File: src/rtl/rf_pkg.sv
// Shared defaults and word types for the multi-port register file.
// No logic of its own; widths derive from NREG_DEF and DATA_W_DEF.
// No flow control: constants, types and a width helper only.
package rf_pkg;

  localparam int DATA_W_DEF = 32;
  localparam int NREG_DEF   = 32;

  // Address width for a file of nreg entries (at least one bit).
  function automatic int addr_w(input int nreg);
    return (nreg > 1) ? $clog2(nreg) : 1;
  endfunction

  localparam int ADDR_W_DEF = addr_w(NREG_DEF);

  typedef logic [ADDR_W_DEF-1:0] reg_addr_t;
  typedef logic [DATA_W_DEF-1:0] data_word_t;

endpackage

File: src/rtl/rf_scoreboard.sv
// Busy scoreboard: one busy bit per register, set on allocate, cleared by writeback.
// Lookups are combinational; set/clear take effect after the next rising clk.
// No backpressure: the issue stage stalls itself on a busy source. Build option RF_BYPASS_EN.
module rf_scoreboard import rf_pkg::*; #(
  parameter  int NREG   = NREG_DEF,
  parameter  int NUM_RD = 2,
  parameter  int NUM_WR = 2,
  localparam int ADDR_W = addr_w(NREG)
) (
  input  logic                     clk,
  input  logic                     rst,
  input  logic                     alloc_vld,
  input  logic [ADDR_W-1:0]        alloc_addr,
  input  logic [NUM_WR-1:0]        wb_vld,
  input  logic [NUM_WR*ADDR_W-1:0] wb_addr,
  input  logic [NUM_RD*ADDR_W-1:0] rd_addr,
  output logic [NUM_RD-1:0]        rd_busy
);

  logic [NREG-1:0] busy_q;
  logic [NREG-1:0] busy_nxt;

  // Next busy state: writebacks clear, a same-cycle allocate re-sets (new producer), reg 0 pinned to 0.
  always_comb begin
    busy_nxt = busy_q;
    for (int w = 0; w < NUM_WR; w++) begin
      if (wb_vld[w]) busy_nxt[wb_addr[w*ADDR_W +: ADDR_W]] = 1'b0;
    end
    if (alloc_vld) busy_nxt[alloc_addr] = 1'b1;
    busy_nxt[0] = 1'b0;
  end

  // Busy register with synchronous reset.
  always_ff @(posedge clk) begin
    if (rst) busy_q <= '0;
    else     busy_q <= busy_nxt;
  end

  // Per-read-port busy lookup; with bypass a same-cycle writeback hides the busy bit unless re-allocated.
  always_comb begin
    rd_busy = '0;
    for (int p = 0; p < NUM_RD; p++) begin
      rd_busy[p] = busy_q[rd_addr[p*ADDR_W +: ADDR_W]];
`ifdef RF_BYPASS_EN
      for (int w = 0; w < NUM_WR; w++) begin
        if (wb_vld[w] && wb_addr[w*ADDR_W +: ADDR_W] == rd_addr[p*ADDR_W +: ADDR_W] &&
            !(alloc_vld && alloc_addr == rd_addr[p*ADDR_W +: ADDR_W]))
          rd_busy[p] = 1'b0;
      end
`endif
      if (rd_addr[p*ADDR_W +: ADDR_W] == '0) rd_busy[p] = 1'b0;
    end
  end

endmodule

File: src/rtl/rf_mp.sv
// Multi-port integer register file with busy scoreboard; reg 0 reads as zero. Build option RF_BYPASS_EN.
// Reads 0-cycle combinational; writes land on the rising clk (bypass forwards them same cycle).
// No backpressure: every writeback is accepted; same-address collisions resolve to the highest port.
module rf_mp import rf_pkg::*; #(
  parameter  int DATA_W = DATA_W_DEF,
  parameter  int NREG   = NREG_DEF,
  parameter  int NUM_RD = 2,
  parameter  int NUM_WR = 2,
  localparam int ADDR_W = addr_w(NREG)
) (
  input  logic                     clk,
  input  logic                     rst,
  input  logic [NUM_RD*ADDR_W-1:0] idu_rf_src_addr,
  output logic [NUM_RD*DATA_W-1:0] rf_idu_src_data,
  output logic [NUM_RD-1:0]        rf_idu_src_busy,
  input  logic                     idu_rf_alloc_vld,
  input  logic [ADDR_W-1:0]        idu_rf_alloc_addr,
  input  logic [NUM_WR-1:0]        wb_rf_vld,
  input  logic [NUM_WR*ADDR_W-1:0] wb_rf_addr,
  input  logic [NUM_WR*DATA_W-1:0] wb_rf_data
);

  logic [DATA_W-1:0] regs [NREG];

  // Storage write: ports applied in index order so the highest-index port wins a collision.
  always_ff @(posedge clk) begin
    if (rst) begin
      for (int r = 0; r < NREG; r++) regs[r] <= '0;
    end else begin
      for (int w = 0; w < NUM_WR; w++) begin
        if (wb_rf_vld[w] && wb_rf_addr[w*ADDR_W +: ADDR_W] != '0)
          regs[wb_rf_addr[w*ADDR_W +: ADDR_W]] <= wb_rf_data[w*DATA_W +: DATA_W];
      end
    end
  end

  // Read muxes: registered value, optionally overridden by the highest matching same-cycle writeback.
  always_comb begin
    rf_idu_src_data = '0;
    for (int p = 0; p < NUM_RD; p++) begin
      if (idu_rf_src_addr[p*ADDR_W +: ADDR_W] != '0) begin
        rf_idu_src_data[p*DATA_W +: DATA_W] = regs[idu_rf_src_addr[p*ADDR_W +: ADDR_W]];
`ifdef RF_BYPASS_EN
        for (int w = 0; w < NUM_WR; w++) begin
          if (wb_rf_vld[w] && wb_rf_addr[w*ADDR_W +: ADDR_W] == idu_rf_src_addr[p*ADDR_W +: ADDR_W])
            rf_idu_src_data[p*DATA_W +: DATA_W] = wb_rf_data[w*DATA_W +: DATA_W];
        end
`endif
      end
    end
  end

  rf_scoreboard #(
    .NREG   (NREG),
    .NUM_RD (NUM_RD),
    .NUM_WR (NUM_WR)
  ) u_scoreboard (
    .clk        (clk),
    .rst        (rst),
    .alloc_vld  (idu_rf_alloc_vld),
    .alloc_addr (idu_rf_alloc_addr),
    .wb_vld     (wb_rf_vld),
    .wb_addr    (wb_rf_addr),
    .rd_addr    (idu_rf_src_addr),
    .rd_busy    (rf_idu_src_busy)
  );

endmodule
File: config.mk
export PLATFORM = asap7
export DESIGN_NAME = rf_mp
export DESIGN_NICKNAME = d
export VERILOG_FILES = /design/src/rtl/rf_pkg.sv /design/src/rtl/rf_scoreboard.sv /design/src/rtl/rf_mp.sv
export SDC_FILE = /design/constraint.sdc
export NUM_CORES = 2
export LEC_CHECK = 0
export BUFFER_PORTS_ARGS = -buffer_cell BUFx2_ASAP7_75t_R
export CORE_MARGIN = 2
export CORE_UTILIZATION = 55
export CORNER = BC
export CTS_CLUSTER_DIAMETER = 40
export DETAILED_ROUTE_END_ITERATION = 6
export PLACE_DENSITY = 0.73
export SLEW_MARGIN = 20
export SYNTH_ARGS = -nofsm -noshare
export SYNTH_HDL_FRONTEND = slang
export SYNTH_SLANG_ARGS = --single-unit
File: constraint.sdc
# times in ps, capacitances in fF
create_clock -name clk -period 280 [get_ports clk]
set_input_delay 28 -clock clk [delete_from_list [all_inputs] [get_ports clk]]
set_output_delay 28 -clock clk [all_outputs]
set_load 2 [all_outputs]
=== After elaboration in Yosys (flattened, before gate mapping) ===
Memories as Yosys holds them, arrays and structs flattened.
Cells that the tools add are included.

* Input port bits: 94
* Memories kept: 1
* Register bits after elaboration: 32
* Memory bits (read-only): 0
* Bits in latches: 0
* Bits in writable memories: 1024

* Shift-type cells: 0
* Eq/ne operators: 0
* Reduce and logical (&&, ||, !) cells: 13
* Bitwise gates (word level): 5
* $mul: 0
* Div/mod/pow operators: 0
* Order comparisons: 8
* Add/subtract/negate cells: 0
* Multiplexer cells: 31

{| class="wikitable"
|+ Memory list
! memory !! words !! width !! rd ports !! clocked after memory_dff !! write ports !! RTL line !! text
|-
| regs || 32 || 32 || 2 || 0 || 32 || rf_mp.sv:23 || <nowiki>logic [DATA_W-1:0] regs [NREG];</nowiki>
|}

{| class="wikitable"
|+ Operator list
! operator !! count
|-
| 32-bit 2-to-1 mux || 7
|-
| 32-bit bitwise AND || 2
|-
| 32-bit NOT || 2
|-
| 32-bit OR reduction || 2
|-
| 32-bit bitwise OR || 1
|-
| 5-bit by 6-bit less-than comparator with 1-bit output (second input constant) || 5
|-
| 5-bit nonzero test || 4
|-
| 1-bit 2-to-1 mux || 17
|-
| 1-bit demux with 5-bit select || 3
|-
| 5-bit by 1-bit greater-or-equal comparator with 1-bit output (second input constant) || 3
|-
| 1-bit binary-select mux with 5-bit select || 2
|-
| 5-bit zero test || 2
|-
| 5-bit 2-to-1 mux || 2
|-
| 1-bit logical AND || 5
|}

=== Logic depth before layout (Yosys ltp) ===
* Word-level depth: 11
* Gate-level depth with buffers: 10

=== Modules after synthesis ===
From an unflattened synthesis, not the netlist that was laid out.

* Cell total of the unflattened synthesis: 8044
* Area total of the unflattened synthesis: 988.334 um^2

{| class="wikitable"
|+ By module, submodules not included
! module !! instances !! cells an instance !! area an instance (um^2) !! sequential area each (um^2)
|-
| rf_mp || 1 || 7735 || 952.920 || 289.267
|-
| rf_scoreboard || 1 || 309 || 35.415 || 9.040
|}

=== Worst setup path before layout ===
OpenSTA, ideal clock, no wires.

* Path type: input -> output
* Start: input idu_rf_src_addr[6]
* End: output rf_idu_src_data[38]
* Arrival time: 192.6 ps
* Slack: 59.4 ps
* Buffers on the path: 3
* Data required time: 252.0 ps
* Stages: 8
* Cell sequence: BUFx3 -> INVx2 -> BUFx3 -> BUFx3 -> NAND2x1 -> OA211x2 -> OR5x1 -> OA211x2

* Longest elaborated chain between the ends: 2
* Elaborated cells on any way between the ends: 3
* Those cells by class: 1 x mux; 1 x reduce/logical; 1 x memory

{| class="wikitable"
|+ RTL lines
! what !! RTL line !! text
|-
| from (decl) || rf_mp.sv:13 || <nowiki>input logic [NUM_RD*ADDR_W-1:0] idu_rf_src_addr,</nowiki>
|-
| memory 32 x 32 bit / 5-bit nonzero test (equally long branches) || -- ||
|-
| 32-bit 2-to-1 mux * || rf_mp.sv:41 || <nowiki>if (idu_rf_src_addr[p*ADDR_W +: ADDR_W] != '0) begin</nowiki>
|-
| to (decl) || rf_mp.sv:14 || <nowiki>output logic [NUM_RD*DATA_W-1:0] rf_idu_src_data,</nowiki>
|}

Every way passes the cells marked *; elsewhere a longest branch is shown, timed or not.

==> results.py <==
metrics = {
    "synthesis": {
        "synth_area_leaders": "DFFHQNx1, AO221x1, OA211x2, OA21x2, BUFx2",
        "syn_avg_cell_area_um2": 0.119,
        "synth_largest_area_cell": "DFFHQNx1",
        "synth_fp_nets": 9450,
        "yosysSeqAreaShare_pct": 26.7,
        "netlist_instances": 9356,
        "yosys_warnings": 1,
        "synth_flop_cell": "DFFHQNx1",
        "synth_top_cell_area_share_pct": 26.7,
        "synth-seq-cells": 1023,
        "syn_area_mm2": 0.00112,
        "yosysUniqueCellTypes": 41,
        "synthArstFlopShare_pct": 0,
    },
    "critical_path": {
        "startpoint_type": "flip-flop",
        "critical_path_class": "flip-flop to output pin",
        "cp.required_ps": 252,
        "cp_data_arrival_time_ps": 280,
        "r2r-end": "regs[31][6]",
        "cp_max_fo": 3,
        "r2r-start": "regs[31][6]",
        "crit_path_end_kind": "output pin",
        "r2r_cells": 5,
        "r2r_slack_ps": 142,
    },
    "power": {
        "pwr-share-seq_pct": 40.1,
        "p_switching_mw": 4.11,
        "power_frac_comb_pct": 21.1,
        "power.share.clock_pct": 38.8,
        "p_int_mw": 10.3,
        "swShare_pct": 28.5,
        "p_per_area_mw_per_mm2": 12000,
        "power_leakage_nw": 849,
        "peakVddDrop_mv": 8.17,
    },
    "clocking": {
        "tritoncts": "built",
        "clockBufferDepth": 3,
        "root_buffer": "BUFx16f",
        "cts.sinks": 1023,
        "path_clk_slew_ps": 18,
        "clk_latency_ps": 78,
        "numCtsBuffers": 56,
        "ctsHtreeMaxLevel": 2,
    },
    "layout": {
        "area_growth_pct": 7.59,
        "nNetsFinal": 9512,
        "mostFrequentLayoutCells": "DFFHQNx1, OA211x2, AO221x1",
        "seq_area_um2": 298,
        "multi_input_comb_area_um2": 700,
        "layout_commonest_cell": "DFFHQNx1",
        "fill_cells": 10000,
        "antennaDiodeCount": 0,
        "drive_gt1_share_pct": 38.7,
    },
    "sta": {
        "maxSlewHeadroom_pct": 25.1,
        "clock_skew_ps": 0,
        "max_freq_mhz": 3240,
        "whs_ps": 2.34,
        "finalSetupViolations": 57,
        "finalCritPeriodShare_pct": 110,
        "maxSlewViolCount": 0,
        "worst_pin_slew_ps": 240,
        "timing.final.ws_setup_ps": -28.5,
        "finalCriticalPeriod_ps": 308,
        "rsz0062_at_grt": "true",
        "final-hold-violation-count": 0,
    },
    "hold_path": {
        "min_to": "regs[6][13]",
        "hold_path.startpoint": "wb_rf_data[45]",
        "min_path_cells": 3,
        "hp-class": "input port to flip-flop",
    },
    "detailed_routing": {
        "vias_per_cell": 11.0,
        "firstDrtPassIters": 7,
        "routed_wl_um": 46400,
        "drt-initial-drc-count": 4711,
        "remaining_drc_errors": 0,
        "wire_per_inst_um": 4.70,
        "dr_total_vias": 108000,
        "ant_nets": 0,
    },
    "floorplan": {
        "die_h_um": 49.1,
        "io_pins": 160,
        "start_util_pct": 55.4,
        "dieArea_mm2": 0.00241,
        "rows": 166,
        "fp.coreArea_mm2": 0.00202,
        "die_w_um": 49.1,
    },
    "placement": {
        "post-place-ws_ps": -38.8,
        "gp_congestion": 0.675,
        "dpl.hpwl_um": 30500,
        "portBuffers": 159,
    },
    "status": {
        "violations": "setup timing",
        "outcome": "complete, but fails checks",
    },
    "job": {
        "max-cap-violations": 0,
    },
    "grt": {
        "grt_pass1_vias": 89100,
        "grt_usage_pct": 21.4,
        "grt_pass1_wl_um": 61900,
        "grt-ovfl-total": 0,
        "grt_max_degree": 81,
    },
}
## layout make-up
cell class / instances / share of cell area (%)
well taps: 416 / 1.01
repair buffers: 1280 / 11.0
inverters: 581 / 2.15
repair inverters: 2 / 0.0146
multi-input cells: 6474 / 58.3
clock buffers: 92 / 2.61
flip-flops and latches: 1023 / 24.8
clock inverters: 10 / 0.107
## metal layers
layer	GRT usage, %	wire [µm]	vias to the layer above
M7	0.237	87	-
M6	0.207	224	26
M5	9.90	3770	224
M4	12.8	11100	2571
M3	40.4	20200	15500
M2	42.4	11000	55900
M1	-	-	34200
## per-stage QoR
stage | area (µm²) | instances | util [%] | power [mW] | TNS [ps]
6_report | 1200 | 9878 | 59.6 | 14.4 | -665
5_1_grt | 1200 | 9878 | 59.6 | 14.5 | -856
4_1_cts | 1190 | 9758 | 58.9 | 14.2 | -1184
3_5_place_dp | 1120 | 9306 | 55.6 | 8.69 | -411
3_3_place_gp | 1120 | 9306 | 55.6 | 8.67 | -347
2_1_floorplan | 1120 | 9356 | - | 8.06 | 0
## cell families after synthesis
| logic type | count (synthesis) | synth area share, % |
|---|---|---|
| simple gates | 3199 | 25.5 |
| buf+inv | 1860 | 11.0 |
| flops | 1023 | 26.7 |
| compound gates | 3274 | 36.8 |
## timing repair
item                                    CTS  global route
setup buffers                           227           111
resized for setup                       175            90
gates cloned                              0            10
hold endpoints to repair                678             0
pin swaps                               305           167
hold buffers                            123             0
endpoints found under the setup margin   66            66
## how the worst max path moves through the flow
stage / slack [ps] / startpoint / cells after the start / to
after floorplan: 59 / idu_rf_src_addr[6] / 8 / rf_idu_src_data[38]
after global placement: -39 / idu_rf_src_addr[6] / 9 / rf_idu_src_data[44]
after detailed placement: -39 / idu_rf_src_addr[6] / 9 / rf_idu_src_data[44]
after CTS: -33 / regs[11][27] / 6 / rf_idu_src_data[59]
after global routing: -30 / regs[31][12] / 5 / rf_idu_src_data[44]
final: -28 / regs[7][9] / 6 / rf_idu_src_data[41]
## synth_stat cells (30+ instances only)
master    number
INVx1        578
OA211x2      840
NOR2x1       772
AO21x1       224
AOI211x1      73
AOI21x1      133
BUFx2       1163
AND3x1       840
OA21x2       834
DFFHQNx1    1023
AO222x2       96
OAI22x1       31
OR5x1         30
OR3x1        388
OR2x2         66
NAND2x1      818
BUFx3         85
AO221x1      855
NOR3x1        34
OA31x2        76
AO32x1        45
AND2x2       223
## sequential cells by signal, summed over array words and instances (netlist names)
signal / flops
regs: 992
u_scoreboard.busy_q: 31
## power groups by stage
stage	Clock, mW	Sequential (mW)	Combinational [mW]
final	5.59	5.77	3.05
after global routing	5.66	5.77	3.06
after CTS	5.50	5.78	2.88
after detailed placement	0	5.97	2.72
after global placement	0	5.97	2.70
after floorplan	0	5.95	2.11
## critical path, cell delays in order, from the launching register on
cell      delay, ps
DFFHQNx1         50
NAND2x1           8
OA211x2          26
OR3x1            20
AO32x2           33
OA211x2          32
BUFx3            18
Power figures use the tool's default switching activity.
